**src/rtl/vc_wrr_if.sv**
```systemverilog
// Handshake bundle between the WRR scheduler, the per-class input FIFOs and the
// shared output FIFO. The scheduler side uses the master modport.
interface vc_wrr_if #(
  parameter int NCLASS = 4,
  parameter int WGT_W  = 3
);
  logic [NCLASS-1:0]       empty;
  logic [NCLASS-1:0]       almost_full;
  logic [NCLASS*WGT_W-1:0] weights;
  logic [NCLASS-1:0]       pop;
  logic                    push;
  logic [1:0]              grant_idx;
  logic                    busy;
  logic                    idle;

  modport master (
    input  empty, almost_full, weights,
    output pop, push, grant_idx, busy, idle
  );

  modport slave (
    output empty, almost_full, weights,
    input  pop, push, grant_idx, busy, idle
  );
endinterface

```
**src/rtl/vc_wrr_scheduler.sv**
```systemverilog
// Weighted round-robin pop scheduler for the four per-class input FIFOs feeding
// the shared output FIFO; push trails pop by the 1-cycle FIFO read latency.
module vc_wrr_scheduler #(
  parameter int         NCLASS      = 4,
  parameter int         WGT_W       = 3,
  parameter logic [3:0] ACTIVE_CODE = 4'b0100
) (
  input  logic       clk,
  input  logic       reset_L,
  input  logic [3:0] state,
  vc_wrr_if.master   bus
);
  localparam int IDX_W = 2;

  typedef enum logic [1:0] {
    S_IDLE  = 2'd0,
    S_SERVE = 2'd1,
    S_PAUSE = 2'd2
  } st_e;

  st_e                          st_q, st_d;
  logic [IDX_W-1:0]             rr_q, rr_d;
  logic [IDX_W-1:0]             grant_q, grant_d;
  logic [WGT_W-1:0]             cnt_q, cnt_d;
  logic [WGT_W-1:0]             wgt_q, wgt_d;
  logic                         push_q, push_d;

  logic [NCLASS-1:0]            pop_c;
  logic [NCLASS-1:0]            req;
  logic [NCLASS-1:0][WGT_W-1:0] wgt_eff;
  logic                         ok;
  logic                         rot;
  logic                         ent_found, rot_found;
  logic [IDX_W-1:0]             ent_idx, rot_idx, rot_start;
  logic [WGT_W:0]               cnt_inc;

  // A zero weight would starve the class forever; serve it as weight 1.
  for (genvar g = 0; g < NCLASS; g++) begin : g_wgt
    logic [WGT_W-1:0] w_raw;
    assign w_raw      = bus.weights[g*WGT_W +: WGT_W];
    assign wgt_eff[g] = (w_raw == '0) ? WGT_W'(1) : w_raw;
  end

  // First requesting class at or after start, wrapping; lowest offset wins.
  function automatic logic [IDX_W:0] first_req(input logic [NCLASS-1:0] r,
                                               input logic [IDX_W-1:0]  start);
    logic [IDX_W:0]   res;
    logic [IDX_W-1:0] idx;
    res = '0;
    for (int i = NCLASS - 1; i >= 0; i--) begin
      idx = start + IDX_W'(i);
      if (r[idx]) res = {1'b1, idx};
    end
    return res;
  endfunction

  assign req       = ~bus.empty;
  assign ok        = (state == ACTIVE_CODE) && !(|bus.almost_full);
  assign rot_start = grant_q + IDX_W'(1);
  assign cnt_inc   = {1'b0, cnt_q} + (WGT_W+1)'(1);

  assign {ent_found, ent_idx} = first_req(req, rr_q);
  assign {rot_found, rot_idx} = first_req(req, rot_start);

  always_comb begin
    st_d    = st_q;
    rr_d    = rr_q;
    grant_d = grant_q;
    cnt_d   = cnt_q;
    wgt_d   = wgt_q;
    pop_c   = '0;
    rot     = 1'b0;
    unique case (st_q)
      S_IDLE: begin
        if (ok && ent_found) begin
          st_d    = S_SERVE;
          grant_d = ent_idx;
          wgt_d   = wgt_eff[ent_idx];
          cnt_d   = '0;
        end
      end
      // A clean cycle in PAUSE serves straight away so a stall costs no extra bubble.
      S_SERVE, S_PAUSE: begin
        if (!ok) begin
          st_d = (st_q == S_PAUSE && !(|req)) ? S_IDLE : S_PAUSE;
        end else begin
          st_d = S_SERVE;
          if (bus.empty[grant_q]) begin
            rot = 1'b1;
          end else begin
            pop_c[grant_q] = 1'b1;
            if (cnt_inc >= {1'b0, wgt_q}) rot = 1'b1;
            else                          cnt_d = cnt_inc[WGT_W-1:0];
          end
        end
        if (rot) begin
          rr_d  = rot_start;
          cnt_d = '0;
          if (rot_found) begin
            grant_d = rot_idx;
            wgt_d   = wgt_eff[rot_idx];
          end else begin
            st_d = S_IDLE;
          end
        end
      end
      default: st_d = S_IDLE;
    endcase
    push_d = |pop_c;
  end

  always_ff @(posedge clk or negedge reset_L) begin
    if (!reset_L) begin
      st_q    <= S_IDLE;
      rr_q    <= '0;
      grant_q <= '0;
      cnt_q   <= '0;
      wgt_q   <= WGT_W'(1);
      push_q  <= 1'b0;
    end else begin
      st_q    <= st_d;
      rr_q    <= rr_d;
      grant_q <= grant_d;
      cnt_q   <= cnt_d;
      wgt_q   <= wgt_d;
      push_q  <= push_d;
    end
  end

  assign bus.pop       = pop_c;
  assign bus.push      = push_q;
  assign bus.grant_idx = grant_q;
  assign bus.busy      = (st_q == S_SERVE);
  // Held high through reset regardless of the FIFO flags.
  assign bus.idle      = !reset_L || ((st_q == S_IDLE) && !push_q && (&bus.empty));
endmodule
```
**src/flat_wrapper.sv**
```systemverilog
// flat-port wrapper written by rule: the top's interface ports become plain ports
module vc_wrr_scheduler_flat 
#(
  parameter int         NCLASS      = 4,
  parameter int         WGT_W       = 3,
  parameter logic [3:0] ACTIVE_CODE = 4'b0100
)
  (clk, reset_L, state, bus_empty, bus_almost_full, bus_weights, bus_pop, bus_push, bus_grant_idx, bus_busy, bus_idle);
  vc_wrr_if #(.NCLASS(NCLASS), .WGT_W(WGT_W)) bus_i ();
  input  logic clk;
  input  logic reset_L;
  input  logic [3:0] state;
  input wire logic [$bits(bus_i.empty)-1:0] bus_empty;
  input wire logic [$bits(bus_i.almost_full)-1:0] bus_almost_full;
  input wire logic [$bits(bus_i.weights)-1:0] bus_weights;
  output wire logic [$bits(bus_i.pop)-1:0] bus_pop;
  output wire logic [$bits(bus_i.push)-1:0] bus_push;
  output wire logic [$bits(bus_i.grant_idx)-1:0] bus_grant_idx;
  output wire logic [$bits(bus_i.busy)-1:0] bus_busy;
  output wire logic [$bits(bus_i.idle)-1:0] bus_idle;
  assign bus_i.empty = bus_empty;
  assign bus_i.almost_full = bus_almost_full;
  assign bus_i.weights = bus_weights;
  assign bus_pop = bus_i.pop;
  assign bus_push = bus_i.push;
  assign bus_grant_idx = bus_i.grant_idx;
  assign bus_busy = bus_i.busy;
  assign bus_idle = bus_i.idle;
  vc_wrr_scheduler #(.NCLASS(NCLASS), .WGT_W(WGT_W), .ACTIVE_CODE(ACTIVE_CODE)) u_core (.clk(clk), .reset_L(reset_L), .state(state), .bus(bus_i));
endmodule
```
**config.mk**
```make
export PLATFORM = ihp-sg13g2
export DESIGN_NAME = vc_wrr_scheduler_flat
export DESIGN_NICKNAME = d
export VERILOG_FILES = /design/src/rtl/vc_wrr_if.sv /design/src/rtl/vc_wrr_scheduler.sv /design/src/flat_wrapper.sv
export SDC_FILE = /design/constraint.sdc
export NUM_CORES = 1
export LEC_CHECK = 0
export BUFFER_PORTS_ARGS = -buffer_cell sg13g2_buf_2
export CORE_MARGIN = 20
export CORE_UTILIZATION = 48
export DETAILED_ROUTE_END_ITERATION = 8
export GPL_TIMING_DRIVEN = 0
export PLACE_DENSITY = 0.76
export SYNTH_ARGS = -nofsm -noshare
export SYNTH_HDL_FRONTEND = slang
export SYNTH_SLANG_ARGS = --single-unit
```
**constraint.sdc**
```tcl
create_clock -name clk -period 1.4 [get_ports clk]
set_clock_uncertainty 0.2 [all_clocks]
set_input_delay 0.28 -clock clk [delete_from_list [all_inputs] [get_ports clk]]
set_output_delay 0.28 -clock clk [all_outputs]
set_load 0.05 [all_outputs]
```
**ihp-sg13g2_excerpts/config.mk**
```make
# From ihp-sg13g2/config.mk (excerpt)
# A value set with ?= is a default, which the design's own settings replace.
export DONT_USE_CELLS += \
sg13g2_lgcp_1 \
sg13g2_sighold \
sg13g2_slgcp_1 \
sg13g2_dfrbp_2
export IO_PLACER_V ?= Metal2
export IO_PLACER_H ?= Metal3
export MIN_ROUTING_LAYER    ?= Metal2
export MAX_ROUTING_LAYER    ?= Metal5
```
**ihp-sg13g2_excerpts/tech.lef**
```lef
# From ihp-sg13g2/lef/sg13g2_tech.lef (excerpt)
LAYER Metal1
  TYPE ROUTING ;
  DIRECTION HORIZONTAL ;
  PITCH 0.42 ;
  WIDTH 0.16 ;
END Metal1
LAYER Metal2
  TYPE ROUTING ;
  DIRECTION VERTICAL ;
  PITCH 0.48 ;
  WIDTH 0.20 ;
END Metal2
LAYER Metal3
  TYPE ROUTING ;
  DIRECTION HORIZONTAL ;
  PITCH 0.42 ;
  WIDTH 0.20 ;
END Metal3
LAYER Metal4
  TYPE ROUTING ;
  DIRECTION VERTICAL ;
  PITCH 0.48 ;
  WIDTH 0.20 ;
END Metal4
LAYER Metal5
  TYPE ROUTING ;
  DIRECTION HORIZONTAL ;
  PITCH 0.42 ;
  WIDTH 0.20 ;
END Metal5
# From ihp-sg13g2/lef/sg13g2_stdcell.lef (excerpt)
SITE CoreSite
  CLASS CORE ;
  SIZE 0.48 BY 3.78 ;
END CoreSite
```
**ihp-sg13g2_excerpts/setRC.tcl**
```tcl
# From ihp-sg13g2/setRC.tcl (excerpt)
# kohm/um and pF/um, for estimates until the routed wires are extracted.
set_layer_rc -layer Metal2 -resistance 2.53519E-03 -capacitance 1.69121E-04
set_layer_rc -layer Metal3 -resistance 1.54329E-03 -capacitance 1.82832E-04
set_layer_rc -layer Metal4 -resistance 6.31424E-04 -capacitance 1.66454E-04
set_layer_rc -layer Metal5 -resistance 6.84051E-04 -capacitance 8.57431E-05
set_wire_rc -signal -resistance 2.07259E-03 -capacitance 1.73072E-04
set_wire_rc -clock -resistance 2.48603E-03 -capacitance 1.44812E-04
```
**ihp-sg13g2_excerpts/cells.lib**
```liberty
/* Parts of the Liberty data used for synthesis and timing (excerpt, values as in the source).
   Cells: for some kinds of gate, the type with the most total area after synthesis of run 1. Some
   cells of the worst setup path after layout of run 1 are included. Some of that path's arcs have
   their delay table, in full. Everything else is left out. */
/* ihp-sg13g2/lib/sg13g2_stdcell_typ_1p20V_25C.lib */
library (sg13g2_stdcell_typ_1p20V_25C) {
  delay_model : table_lookup;
  capacitive_load_unit (1,pf);
  leakage_power_unit : "1pW";
  time_unit : "1ns";
  voltage_unit : "1V";
  nom_temperature : 25;
  nom_voltage : 1.2;
  operating_conditions (sg13g2_stdcell_typ_1p20V_25C) {
    process : 1;
    temperature : 25;
    voltage : 1.2;
  }
  lu_table_template (TIMING_DELAY_7x7ds1) {
    variable_1 : input_net_transition;
    variable_2 : total_output_net_capacitance;
  }
  cell (sg13g2_buf_1) {
    area : 7.2576;
    pin (X) {
      direction : "output";
      function : "A";
      timing () {
        related_pin : "A";
        timing_sense : positive_unate;
        timing_type : combinational;
        cell_fall (TIMING_DELAY_7x7ds1) {
          index_1 ("0.0186, 0.0966, 0.174, 0.3294, 0.6408, 1.263, 2.5074");
          index_2 ("0.001, 0.0234, 0.039, 0.0648, 0.108, 0.18, 0.3");
          values ( \
            "0.0526983, 0.107891, 0.142774, 0.200168, 0.296146, 0.455843, 0.722237", \
            "0.0854813, 0.142136, 0.177085, 0.234525, 0.330515, 0.491617, 0.756459", \
            "0.105421, 0.163464, 0.198522, 0.256115, 0.352066, 0.511884, 0.778005", \
            "0.132725, 0.194589, 0.229552, 0.287209, 0.383192, 0.54323, 0.809102", \
            "0.16867, 0.237272, 0.27227, 0.32979, 0.425438, 0.585066, 0.851331", \
            "0.212305, 0.292907, 0.329177, 0.387075, 0.482603, 0.641712, 0.908017", \
            "0.262584, 0.362418, 0.402889, 0.463657, 0.559591, 0.719389, 0.985341" \
          );
        }
      }
    }
    pin (A) {
      direction : "input";
      capacitance : 0.00226339;
    }
  }
  cell (sg13g2_dfrbpq_1) {
    area : 48.9888;
    cell_leakage_power : 510.516;
    pin (Q) {
      direction : "output";
      function : "IQ";
    }
    pin (CLK) {
      direction : "input";
      capacitance : 0.00276968;
    }
    pin (D) {
      direction : "input";
      capacitance : 0.00141962;
    }
    pin (RESET_B) {
      direction : "input";
      capacitance : 0.00508666;
    }
    ff (IQ,IQN) {
      clear : "RESET_B'";
      clocked_on : "CLK";
      next_state : "D";
    }
  }
  cell (sg13g2_mux2_1) {
    area : 18.144;
    cell_leakage_power : 246.339;
    pin (X) {
      direction : "output";
      function : "(!S*A0)+(S*A1)";
      timing () {
        related_pin : "A0";
        timing_sense : positive_unate;
        timing_type : combinational;
        cell_rise (TIMING_DELAY_7x7ds1) {
          index_1 ("0.0186, 0.0966, 0.174, 0.3294, 0.6408, 1.263, 2.5074");
          index_2 ("0.001, 0.0234, 0.039, 0.0648, 0.108, 0.18, 0.3");
          values ( \
            "0.0777625, 0.147273, 0.190965, 0.26268, 0.382368, 0.581847, 0.913768", \
            "0.112718, 0.182556, 0.226343, 0.298075, 0.417865, 0.617136, 0.948978", \
            "0.136505, 0.207222, 0.25115, 0.32316, 0.442973, 0.642231, 0.974335", \
            "0.170835, 0.242963, 0.286643, 0.35909, 0.479003, 0.678387, 1.01013", \
            "0.218396, 0.296652, 0.339802, 0.411553, 0.53116, 0.730301, 1.06282", \
            "0.278558, 0.370748, 0.41202, 0.483438, 0.602774, 0.802315, 1.13396", \
            "0.350312, 0.463567, 0.511556, 0.583101, 0.703297, 0.902573, 1.23461" \
          );
        }
      }
    }
    pin (A0) {
      direction : "input";
      capacitance : 0.00278055;
    }
    pin (A1) {
      direction : "input";
      capacitance : 0.00288461;
    }
    pin (S) {
      direction : "input";
      capacitance : 0.00505031;
    }
  }
  cell (sg13g2_o21ai_1) {
    area : 9.072;
    cell_leakage_power : 126.64;
    pin (Y) {
      direction : "output";
      function : "!((A1+A2)*B1)";
      timing () {
        related_pin : "A2";
        timing_sense : negative_unate;
        timing_type : combinational;
        cell_fall (TIMING_DELAY_7x7ds1) {
          index_1 ("0.0186, 0.0966, 0.174, 0.3294, 0.6408, 1.263, 2.5074");
          index_2 ("0.001, 0.0234, 0.039, 0.0648, 0.108, 0.18, 0.3");
          values ( \
            "0.0393224, 0.133673, 0.19786, 0.304057, 0.481726, 0.777599, 1.27088", \
            "0.0625656, 0.168741, 0.233757, 0.340186, 0.518086, 0.81456, 1.30742", \
            "0.0752713, 0.197652, 0.26575, 0.373535, 0.551716, 0.848064, 1.34173", \
            "0.0903018, 0.244209, 0.320506, 0.435625, 0.617644, 0.914489, 1.40805", \
            "0.105905, 0.314431, 0.408094, 0.540585, 0.739224, 1.04678, 1.54334", \
            "0.119384, 0.412472, 0.536391, 0.703169, 0.938571, 1.28172, 1.80436", \
            "0.127418, 0.532428, 0.707497, 0.935265, 1.23622, 1.65535, 2.25106" \
          );
        }
      }
    }
    pin (A1) {
      direction : "input";
      capacitance : 0.00337155;
    }
    pin (A2) {
      direction : "input";
      capacitance : 0.0033406;
    }
    pin (B1) {
      direction : "input";
      capacitance : 0.00320963;
    }
  }
}
```
Word level (Yosys, flattened, before mapping)
Index checks and enable logic that the tools add are counted.
Widths: inputs -> output; s select.
{ "totals": {"reg_bits": 13, "inputBits": 26, "output_inout_bits": 9, "elab_cells": 125} }
{ "classes": {"addsub": 8, "order_cmp": 13, "n_eq_ne": 9, "mux": 63, "bitwise_logic": 1, "n_reduce_logical": 25} }
{ "ops": {"columns": ["operator", "count"], "rows": [
  ["$mux 3", 22],
  ["$lt 2x3->1 const B", 11],
  ["$bmux 1 s2", 9],
  ["$mux 2", 8],
  ["$mux 1", 14],
  ["$bmux 3 s2", 2],
  ["$logic_not 3->1", 4],
  ["$mux 4", 3],
  ["$pmux 3 s2", 2],
  ["$reduce_or 4->1", 3],
  ["$add 2x2->2 const B", 4],
  ["$pmux 2 s2", 2],
  ["$reduce_and 4->1", 2],
  ["$add 2x1->2 const B", 3],
  ["$logic_and 1x1->1", 6],
  ["$ne 2x1->1 const B", 3],
  ["$ne 3x3->1 const B", 2],
  ["$reduce_and 5->1", 1],
  ["$add 3x1->4 const B", 1],
  ["$eq 4x3->1 const B", 1],
  ["$ge 4x3->1", 1],
  ["$logic_not 1->1", 4],
  ["$not 4->4", 1],
  ["$ne 3x1->1 const B", 1],
  ["other kinds (9)", 9]
]} }

Logic depth before layout (Yosys ltp)
Gate-level depths: netlist of run 1.
{ "logic_depth": {"word_depth": 13, "depth_mapped": 9, "mapped_depth_nobuf": 7} }

Worst setup path after synthesis of run 1
OpenSTA, ideal clock, no wires.
{ "synth_timing": {"kind": "in2out", "startpoint": "in bus_almost_full[1]", "endpoint": "out bus_pop[0]", "arrival_time_ps": 1451, "required_time_ps": 920, "path_slack_ps": -531, "stages": 4, "path_cell_list": "or4_1 > nor4_2 > nand2_1 > nor4_1"} }
{ "synth_between": {"elab_chain_len": 5} }
{ "synth_lines": {"columns": ["element", "line_no", "rtl"], "rows": [
  ["start: declaration", "flat_wrapper.sv:14", "input wire logic [$bits(bus_i.almost_full)-1:0] bus_almost_full;"],
  ["$reduce_or 4->1", "vc_wrr_scheduler.sv:58", "assign ok = (state == ACTIVE_CODE) && !(|bus.almost_full);"],
  ["$logic_not 1->1", "vc_wrr_scheduler.sv:58", null],
  ["$logic_and 1x1->1", "vc_wrr_scheduler.sv:58", null],
  ["$mux 4", "vc_wrr_scheduler.sv:84", "if (!ok) begin"],
  ["$mux 4", "vc_wrr_scheduler.sv:73", "unique case (st_q)"],
  ["end: declaration", "flat_wrapper.sv:16", "output wire logic [$bits(bus_i.pop)-1:0] bus_pop;"]
]} }
No other way between the ends.

Worst setup path after layout of run 1
{ "layout_timing": {"startpoint": "reg u_core.grant_q[1] (netlist: u_core.bus.grant_idx[1])", "endpoint": "reg u_core.wgt_q[0]"} }
{ "layout_between": {"elab_chain_len": 13} }
{ "layout_lines": {"columns": ["element", "line_no", "rtl"], "rows": [
  ["start: declaration", "vc_wrr_scheduler.sv:23", "logic [IDX_W-1:0] grant_q, grant_d;"],
  ["start signal: assignment", "vc_wrr_scheduler.sv:123", "grant_q <= grant_d;"],
  ["$add 2x1->2", "vc_wrr_scheduler.sv:59", "assign rot_start = grant_q + IDX_W'(1);"],
  ["$add 2x2->2", "vc_wrr_scheduler.sv:51", "idx = start + IDX_W'(i);"],
  ["$bmux 1 s2", "vc_wrr_scheduler.sv:52", "if (r[idx]) res = {1'b1, idx};"],
  ["$mux 1 (not written as such)", "vc_wrr_scheduler.sv:52", null],
  ["$mux 3 (4 in series)", "vc_wrr_scheduler.sv:52", null],
  ["$bmux 3 s2", "vc_wrr_scheduler.sv:101", "wgt_d = wgt_eff[rot_idx];"],
  ["$mux 3 (not written as such)", "vc_wrr_scheduler.sv:101", null],
  ["$mux 3", "vc_wrr_scheduler.sv:99", "if (rot_found) begin"],
  ["$mux 3", "vc_wrr_scheduler.sv:96", "if (rot) begin"],
  ["$pmux 3 s2", "vc_wrr_scheduler.sv:73", null],
  ["end signal: assignment", "vc_wrr_scheduler.sv:125", "wgt_q <= wgt_d;"],
  ["end: declaration", "vc_wrr_scheduler.sv:25", "logic [WGT_W-1:0] wgt_q, wgt_d;"]
]} }
Several ways; a longest one is shown, not always the timed one. The select of a mux whose other input is x is not followed.
A chain may end at the register's enable or synchronous reset.

The excerpt's cells in the synthesized netlist of run 1
{ "synth_cells_by_type": {"columns": ["cell_type", "count", "area_um2"], "rows": [
  ["dfrbpq_1", 13, 636.9],
  ["o21ai_1", 21, 190.5],
  ["mux2_1", 7, 127.0],
  ["buf_1", 1, 7.3],
  ["other types (25)", 106, 1064.9],
  ["all cells", 148, 2026.5]
]} }

Worst setup path after layout of run 1, arc by arc
With extracted wires. A load is pins plus wire; the timer also models wire resistance, so a delay can differ from the table's value at that load.
{ "layout_path_start": {"kind": "reg2reg", "launch_clock_arrival_ns": 0.1720} }
{ "layout_path_arcs": {"columns": ["cell_type", "pins", "edges", "input_wire_delay_ns", "input_slew_ns", "output_load_pF", "cell_delay_ns"], "rows": [
  ["dfrbpq_2", "CLK->Q", "rise->fall", 0.0000, 0.0765, 0.0247, 0.2267],
  ["buf_16", "A->X", "fall->fall", 0.0004, 0.0504, 0.0252, 0.0825],
  ["buf_16", "A->X", "fall->fall", 0.0006, 0.0217, 0.0190, 0.0678],
  ["buf_1", "A->X", "fall->fall", 0.0002, 0.0196, 0.0156, 0.0890],
  ["nor2_1", "B->Y", "fall->rise", 0.0001, 0.0564, 0.0041, 0.0657],
  ["o21ai_1", "A2->Y", "rise->fall", 0.0000, 0.0576, 0.0088, 0.0856],
  ["a221oi_1", "B1->Y", "fall->rise", 0.0001, 0.0701, 0.0040, 0.1406],
  ["buf_2", "A->X", "rise->rise", 0.0000, 0.1192, 0.0335, 0.1512],
  ["mux4_1", "S0->X", "rise->fall", 0.0005, 0.0791, 0.0028, 0.2320],
  ["nand2b_1", "A_N->Y", "fall->fall", 0.0000, 0.0376, 0.0037, 0.0821],
  ["o21ai_1", "B1->Y", "fall->rise", 0.0000, 0.0392, 0.0042, 0.0443],
  ["mux2_1", "A0->X", "rise->rise", 0.0000, 0.0794, 0.0023, 0.1091]
]} }
{ "layout_capture": {"arrival_time_ns": 1.5507, "required_time_ns": 1.2556, "path_slack_ns": -0.2951} }

==> results of run 1 <==
routing by layer:
layer	share of wire [%]	up-vias	track usage, %
Metal1	-	653	-
Metal2	56	585	17.24
Metal3	40	44	8.269
Metal5	0	-	0
Metal4	4.2	0	0.1351
sequential cells by signal (all words and copies together) (netlist names):
name,flops
u_core.rr_q,2
u_core.cnt_q,3
u_core.wgt_q,3
u_core.st_q,2
u_core.bus.grant_idx,2
u_core.bus.push,1
critical path, stage by stage (launching register included):
cell and delay (ns):
dfrbpq_2 0.23, buf_16 0.08, buf_16 0.07, buf_1 0.09
nor2_1 0.07, o21ai_1 0.09, a221oi_1 0.14, buf_2 0.15
mux4_1 0.23, nand2b_1 0.08, o21ai_1 0.04, mux2_1 0.11
cell usage in the layout, fill, tap and decap left out, drive strengths merged, types with 3 or more instances in the layout:
cell type	n
and2	6
mux2	7
nor2	17
nand2b	12
a21oi	8
nor3	3
buf	63
o21ai	21
and3	3
or2	4
nand2	10
a22oi	5
dfrbpq	13
nor2b	8
inv	8
a21o	3
nand3	4
logic make-up after synthesis:
family          count (synthesis)
compound gates                 39
xor+xnor                        2
buf+inv                        11
flops                          13
mux                             9
simple gates                   74
final timing paths:
path                                              start               to  depth (start not counted)
max in group asynchronous                       reset_L  u_core.cnt_q[0]                          2
worst min-delay path                    u_core.wgt_q[0]  u_core.wgt_q[0]                          1
min in group asynchronous                       reset_L   u_core.st_q[0]                          2
worst min register to register          u_core.wgt_q[0]  u_core.wgt_q[0]                          1
worst max-delay path            u_core.bus.grant_idx[1]  u_core.wgt_q[0]                         11
worst max register to register  u_core.bus.grant_idx[1]  u_core.wgt_q[0]                         11
power by group:
group / switching (mW) / internal (mW)
registers: 0.0117 / 0.517
clock network: 0.0735 / 0.0452
logic: 0.0862 / 0.0993
total: 0.171 / 0.661
cell type report:
| cell class | count | area, um^2 |
|---|---|---|
| multi-input combinational | 124 | 1321 |
| fill | 192 | 1159 |
| timing repair buffer | 56 | 653.2 |
| sequential | 13 | 644.1 |
| buffer | 4 | 70.76 |
| inverter | 7 | 38.10 |
| clock buffer | 3 | 27.22 |
| clock inverter | 1 | 5.443 |
what timing repair did:
action | 4_1_cts | 5_1_grt
setup buffers | 14 | 3
endpoints found under the setup margin | 15 | 15
gates resized for setup | 16 | 10
pin swaps | 9 | 5
stage by stage:
| stage | utilization [%] | hold slack [ns] | setup WS [ns] |
|---|---|---|---|
| 2_1_floorplan | - | 0.1000 | -0.2337 |
| 3_3_place_gp | 60.51 | 0.1107 | -0.3836 |
| 3_5_place_dp | 61.44 | 0.1144 | -0.5090 |
| 4_1_cts | 68.43 | 0.1349 | -0.3123 |
| 5_1_grt | 70.42 | 0.1568 | -0.3789 |
| 6_report | 70.42 | 0.1298 | -0.2951 |
==> results.ini, run 1 <==
[run_status]
run_status = finished, violations left
violations = negative setup slack

[worst_hold_path]
hold_class = flop to flop

[pwr]
p_per_area_nw_per_um2 = 301.8
power_leakage_nw = 94.15
power_mw = 0.8329
vdd_drop_max_mv = 3.738

[routing]
route.detailed.drc = 0
vias = 1282
wl_metal2_mm = 2.740
wl_metal3_mm = 1.935
wl_per_cell_um = 23.47
totalWireLength_mm = 4.881
ant_nets = 0
first_pass_iters = 5
vias_per_cell = 6.163
routed-wl-metal4_um = 205
drt_iter0_markers = 61

[timing]
period_minus_slack_ns = 1.695
tightest_slew_ns = 0.2571
drv_fanout = 0
setup_ws_ns = -0.2951
final_max_slew_viol_count = 0
slew_headroom_pct = 89.74
max_clock_freq_ghz = 0.5899
setup_violations = 15
rsz0062_at_grt = yes
period_share_pct = 121.1
final_hold_viol_count = 0
fin_setup_tns_ns = -3.141

[clock_network]
cts_buffers = 3
h-tree-depth = 1
root_buffer = buf_2
worstSkewPairLatency_ns = 0.17
cts_num_sinks = 13
ctsHoldBuffers = 0
cts_buffer_depth = 2
cts_tree = done
cts.clk_slew.worst_paths_ns = 0.08

[global_route]
grt_usage_pct = 6.099
grt.overflow.total = 0
first_global_vias = 1170
grt_pass1_wl_mm = 7.408
antenna_found_initial = 0
grt_start_max_net_pins = 9

[layout]
antenna_cells = 0
area_delta_synth_final_pct = 36.17
layoutNonFillerInstCount = 208
final_area_um2 = 2760
drive_above_1_share_pct = 27.40
nets = 235

[yosys]
synth_common_cells = 21 x o21ai_1, 17 x nor2_1, 13 x dfrbpq_1
yosys.area.top_type = dfrbpq_1
synth-compound-area-share_pct = 18.97
synthSimpleGateAreaFrac_pct = 32.77
synth.distinct_cells = 29
ys_seq_elements = 13
synth_comb_area_leader = simple AND/OR/NAND/NOR gates
ys_seq_area_share_pct = 31.43
synthCells = 148
synthMuxAreaShare_pct = 10.03
synth_nets = 174
netlist.area_leader.share_pct = 31.43
syn-cell-area_um2 = 2027
synthFlopType = dfrbpq_1
synth_area_leaders = dfrbpq_1 31%, o21ai_1 9.4%, mux2_1 6.3%
synth_xor_xnor_area_share_pct = 1.433
syn_area_per_cell_um2 = 13.69
yosysWarnings = 1
yosysMostFrequentCell = o21ai_1

[floorplan]
io_pins = 35
rows = 16
fp.dieH_um = 105.0
start_util_pct = 51.71
core_um2 = 3919
die_w_um = 105.0
tapCellCount = 0
dieArea_um2 = 11020

[critical_path]
critical_path_required_ns = 1.26
critPathLaunchType = flop
path_max_fanout = 6
r2r_slack_ns = -0.30
path_class = flop to flop
cp_data_arrival_time_ns = 1.55
endpoint_kind = flop

[placed_design]
port_buffers = 34
place_inst = 187
placed_area_um2 = 2408
gp_congestion = 0.5701
hpwl_mm = 3.630

[run]
maxCapViolCount = 0

Power figures use the tool's default switching activity.
==> run 2, diff against run 1 <==
Settings changed: PLACE_DENSITY 0.76 to default, PLACE_DENSITY_LB_ADDON from default to 0.1.
==> results.ini, run 2 (synthesized netlist as in run 1, its figures left out) <==
[run_status]
run_status = finished, violations left
violations = negative setup slack

[routing]
route.detailed.drc = 0
ant_nets = 0
vias = 1350
wl_per_cell_um = 24.47
vias_per_cell = 6.109
first_pass_iters = 4
drt_iter0_markers = 123
totalWireLength_mm = 5.408

[floorplan]
fp.dieH_um = 105.0
io_pins = 35
die_w_um = 105.0
rows = 16
tapCellCount = 0
dieArea_um2 = 11020
core_um2 = 3919
start_util_pct = 51.71

[layout]
seq_area_um2 = 644.1
antenna_cells = 0
largestRegisters = u_core.cnt_q x3, u_core.wgt_q x3
drive_above_1_share_pct = 31.22
area_delta_synth_final_pct = 45.03
final_util_pct = 75.00
nets = 248
final_common_cell = buf_2
multi_input_area_um2 = 1341
layout_common_cells = 37 x buf_2, 25 x buf_1, 21 x o21ai_1
num-fill-cells = 173

[worst_hold_path]
hold_end = u_core.wgt_q[0]
min_delay_path_depth = 1
hold_class = flop to flop
hp-start = u_core.wgt_q[0]

[critical_path]
max_stage_delay_ns = 0.23
path_max_fanout = 4
path_class = flop to flop
critPathLaunchType = flop
critical_path_required_ns = 1.26
reg2reg_depth = 11
worstReg2RegStart = u_core.bus.grant_idx[1]
path_delay_family = compound AO/OA/AOI/OAI gates
cp_data_arrival_time_ns = 1.57
crit_slowest_cell = dfrbpq_2
cpMostUsedCell = o21ai_1
critPathBufInv = 4
r2r-end = u_core.cnt_q[1]
worstPathCellList = buf_16 > buf_16 > mux2_1 > nand2_2 > o21ai_1 > a221oi_1 > buf_2 > buf_2 > o21ai_1 > o21ai_1 > a21o_1
r2r_slack_ns = -0.31
endpoint_kind = flop

[timing]
final_hold_viol_count = 0
final_max_slew_viol_count = 0
rsz0062_at_grt = yes
max_clock_freq_ghz = 0.5859
timing.hold.ws_ns = 0.1281
drv_fanout = 0
setup_ws_ns = -0.3069
period_share_pct = 121.9
slew_headroom_pct = 90.25
period_minus_slack_ns = 1.707
fin_setup_tns_ns = -3.635
tightest_slew_ns = 0.2444
setup_violations = 15

[clock_network]
root_buffer = buf_2
cts.clk_slew.worst_paths_ns = 0.08
cts_num_sinks = 13
cts_buffers = 3
cts_tree = done
worstSkewPairLatency_ns = 0.18
cts_buffer_depth = 2
ctsHoldBuffers = 0
h-tree-depth = 1

[global_route]
first_global_vias = 1239
grt_pass1_wl_mm = 8.265
antenna_found_initial = 0
grt_usage_pct = 6.898
grt_start_max_net_pins = 9
grt.overflow.total = 0

[pwr]
power_leakage_nw = 88.10
vdd_drop_max_mv = 2.552
p_per_area_nw_per_um2 = 287.6
power_mw = 0.8455

[placed_design]
gp_congestion = 0.5140
port_buffers = 34
hpwl_mm = 3.716

[run]
maxCapViolCount = 0

-- run 2: how the worst max path moves through the flow --
stage                            startpoint                       to  slack, ns  depth (start not counted)
global route        u_core.bus.grant_idx[1]          u_core.wgt_q[0]      -0.38                         11
finish              u_core.bus.grant_idx[1]          u_core.cnt_q[1]      -0.31                         11
floorplan                bus_almost_full[1]               bus_pop[0]      -0.23                          4
CTS                 u_core.bus.grant_idx[1]          u_core.wgt_q[0]      -0.26                         10
detailed placement             bus_empty[3]  u_core.bus.grant_idx[1]      -0.54                         10
global placement         bus_almost_full[1]               bus_pop[1]      -0.39                          7
-- run 2: report_power, final --
group / internal (mW) / switching [mW] / total [mW]
Sequential: 0.516 / 0.0108 / 0.527
Combinational: 0.106 / 0.0896 / 0.196
Clock: 0.0453 / 0.0767 / 0.122
-- run 2: timing repair --
item | CTS | global route
setup buffers | 22 | 9
pin swaps | 11 | 6
cloned | 0 | 0
resized for setup | 29 | 12
endpoints found under the setup margin | 15 | 15
-- run 2: cell type report --
class,instances,area share [%]
multi-input combinational,124,45.62
inverter,7,1.296
clock inverter,1,0.1852
timing repair buffer,69,27.65
clock buffer,3,0.9259
buffer,4,2.407
sequential,13,21.91
-- run 2: per-layer routing --
| metal | up-vias | track usage [%] | routed length [um] |
|---|---|---|---|
| Metal1 | 678 | - | - |
| Metal2 | 598 | 21.57 | 3117 |
| Metal3 | 74 | 7.703 | 1829 |
| Metal4 | 0 | 0.3152 | 461 |
| Metal5 | - | 0 | 0 |
-- run 2: per-stage QoR --
step                area (um^2)  worst slack [ns]  cells
detailed placement         2408           -0.5357    187
global route               2939           -0.3807    221
floorplan                  2063           -0.2337    148
global placement           2371           -0.3867    182
finish                     2939           -0.3069    221
CTS                        2829           -0.2623    212
==> run 3, diff against run 2 <==
Settings changed: CORE_AREA from default to 20 20 83 86, CORE_MARGIN 20 to default, CORE_UTILIZATION 48 to default, DIE_AREA from default to 0 0 103 106.
Clock period 1.4 ns to 1.9 ns, I/O delays scaled along.
==> results.ini, run 3 (synthesized netlist as in run 1, its figures left out) <==
[clock_network]
ctsHoldBuffers = 0
cts.clk_slew.worst_paths_ns = 0.08
cts_buffer_depth = 2
cts_buffers = 3
cts_tree = done
h-tree-depth = 1
root_buffer = buf_2
worstSkewPairLatency_ns = 0.18
cts_num_sinks = 13

[layout]
drive_above_1_share_pct = 26.26
num-fill-cells = 193
area_delta_synth_final_pct = 25.87
multi_input_area_um2 = 1314
layout_common_cells = 38 x buf_2, 21 x o21ai_1, 16 x nor2_1
final_area_um2 = 2551
largestRegisters = u_core.cnt_q x3, u_core.wgt_q x3
seq_area_um2 = 638.7
final_common_cell = buf_2
nets = 225
antenna_cells = 0

[timing]
max_clock_freq_ghz = 0.5521
slew_headroom_pct = 90.70
period_minus_slack_ns = 1.811
drv_fanout = 0
setup_violations = 0
period_share_pct = 95.32
tightest_slew_ns = 0.2333
final_hold_viol_count = 0
timing.hold.ws_ns = 0.1288
final_max_slew_viol_count = 0

[floorplan]
core_um2 = 3774
tapCellCount = 0
die_w_um = 103
dieArea_um2 = 10920
io_pins = 35
fp.dieH_um = 106
start_util_pct = 53.70
rows = 16

[critical_path]
critPathLaunchType = input pin
path_class = input pin to primary output
critical_path_required_ns = 1.32
cp_data_arrival_time_ns = 1.23
path_max_fanout = 3
worstSetupStartpoint = bus_almost_full[1]
worstReg2RegStart = u_core.bus.grant_idx[1]
endpoint_kind = primary output

[global_route]
first_global_vias = 1183
grt_pass1_wl_mm = 6.962
grt_usage_pct = 5.683
antenna_found_initial = 0
grt.overflow.total = 0
grt_start_max_net_pins = 9

[routing]
wl_metal3_mm = 1.877
ant_nets = 0
wl_per_cell_um = 22.01
totalWireLength_mm = 4.357
drt_iter0_markers = 84
vias = 1169
route.detailed.drc = 0
routed-wl-metal4_um = 105
vias_per_cell = 5.904
first_pass_iters = 4
wl_metal2_mm = 2.374

[run_status]
run_status = finished clean

[placed_design]
hpwl_mm = 3.542
placed_area_um2 = 2390
gp_congestion = 0.5602
port_buffers = 34

[pwr]
vdd_drop_max_mv = 4.770
power_leakage_nw = 92.36
p_per_area_nw_per_um2 = 232.6

[run]
maxCapViolCount = 0

[worst_hold_path]
hp-start = u_core.wgt_q[0]
hold_class = flop to flop

run 3: changes by cell type in the layout (fill, tap and decap cells not counted), sizes merged:
cell,previous run,this run
buf,76,53
run 3: path summary, 6_finish.rpt:
kind	end	cells after the start	slack [ns]
setup / recovery	bus_pop[0]	7	0.09
hold / removal	u_core.wgt_q[0]	1	0.13
setup reg to reg	u_core.wgt_q[2]	11	0.13
hold reg to reg	u_core.wgt_q[0]	1	0.13
max in group asynchronous	u_core.wgt_q[1]	3	0.84
min in group asynchronous	u_core.bus.grant_idx[1]	2	0.37
run 3: where the power goes:
part / internal [mW] / switching, mW
clock network: 0.0333 / 0.0553
registers: 0.380 / 0.00836
logic: 0.0590 / 0.0573
total: 0.472 / 0.121
run 3: critical path: stages:
cell	delay (ns)
buf_2	0.06
or4_1	0.21
nor4_2	0.13
nand2_2	0.10
buf_4	0.10
nor4_2	0.12
buf_8	0.13
run 3: timing repair:
item | 4_1_cts | 5_1_grt
pin swaps | 2 | 5
gates cloned | 0 | 0
gates resized for setup | 4 | 11
setup buffers | 2 | 5
setup endpoints to repair | 8 | 11
run 3: layout make-up:
| type | count | share of cell area, % |
|---|---|---|
| Multi-Input combinational cell | 124 | 51.49 |
| Buffer | 4 | 2.774 |
| Inverter | 7 | 1.494 |
| Timing Repair Buffer | 46 | 17.92 |
| Clock inverter | 1 | 0.2134 |
| Clock buffer | 3 | 1.067 |
| Sequential cell | 13 | 25.04 |
run 3: through the flow:
step / instances / setup WS [ns] / power [mW] / setup TNS [ns] / util [%]
2_1_floorplan: 148 / 0.02482 / 0.4659 / 0 / -
3_3_place_gp: 182 / -0.1072 / 0.5032 / -0.2422 / 62.36
3_5_place_dp: 187 / -0.1180 / 0.5085 / -0.7851 / 63.32
4_1_cts: 193 / 0.02090 / 0.5930 / 0 / 65.10
5_1_grt: 198 / -0.006695 / 0.6180 / -0.01292 / 67.60
6_report: 198 / 0.08883 / 0.5934 / 0 / 67.60
run 3: per-layer routing:
metal   GRT usage (%)  share of wire [%]  vias up
Metal4              0                2.4        0
Metal2          15.45                 54      510
Metal1              -                  -      633
Metal3          8.361                 43       26
Metal5              0                  0        -
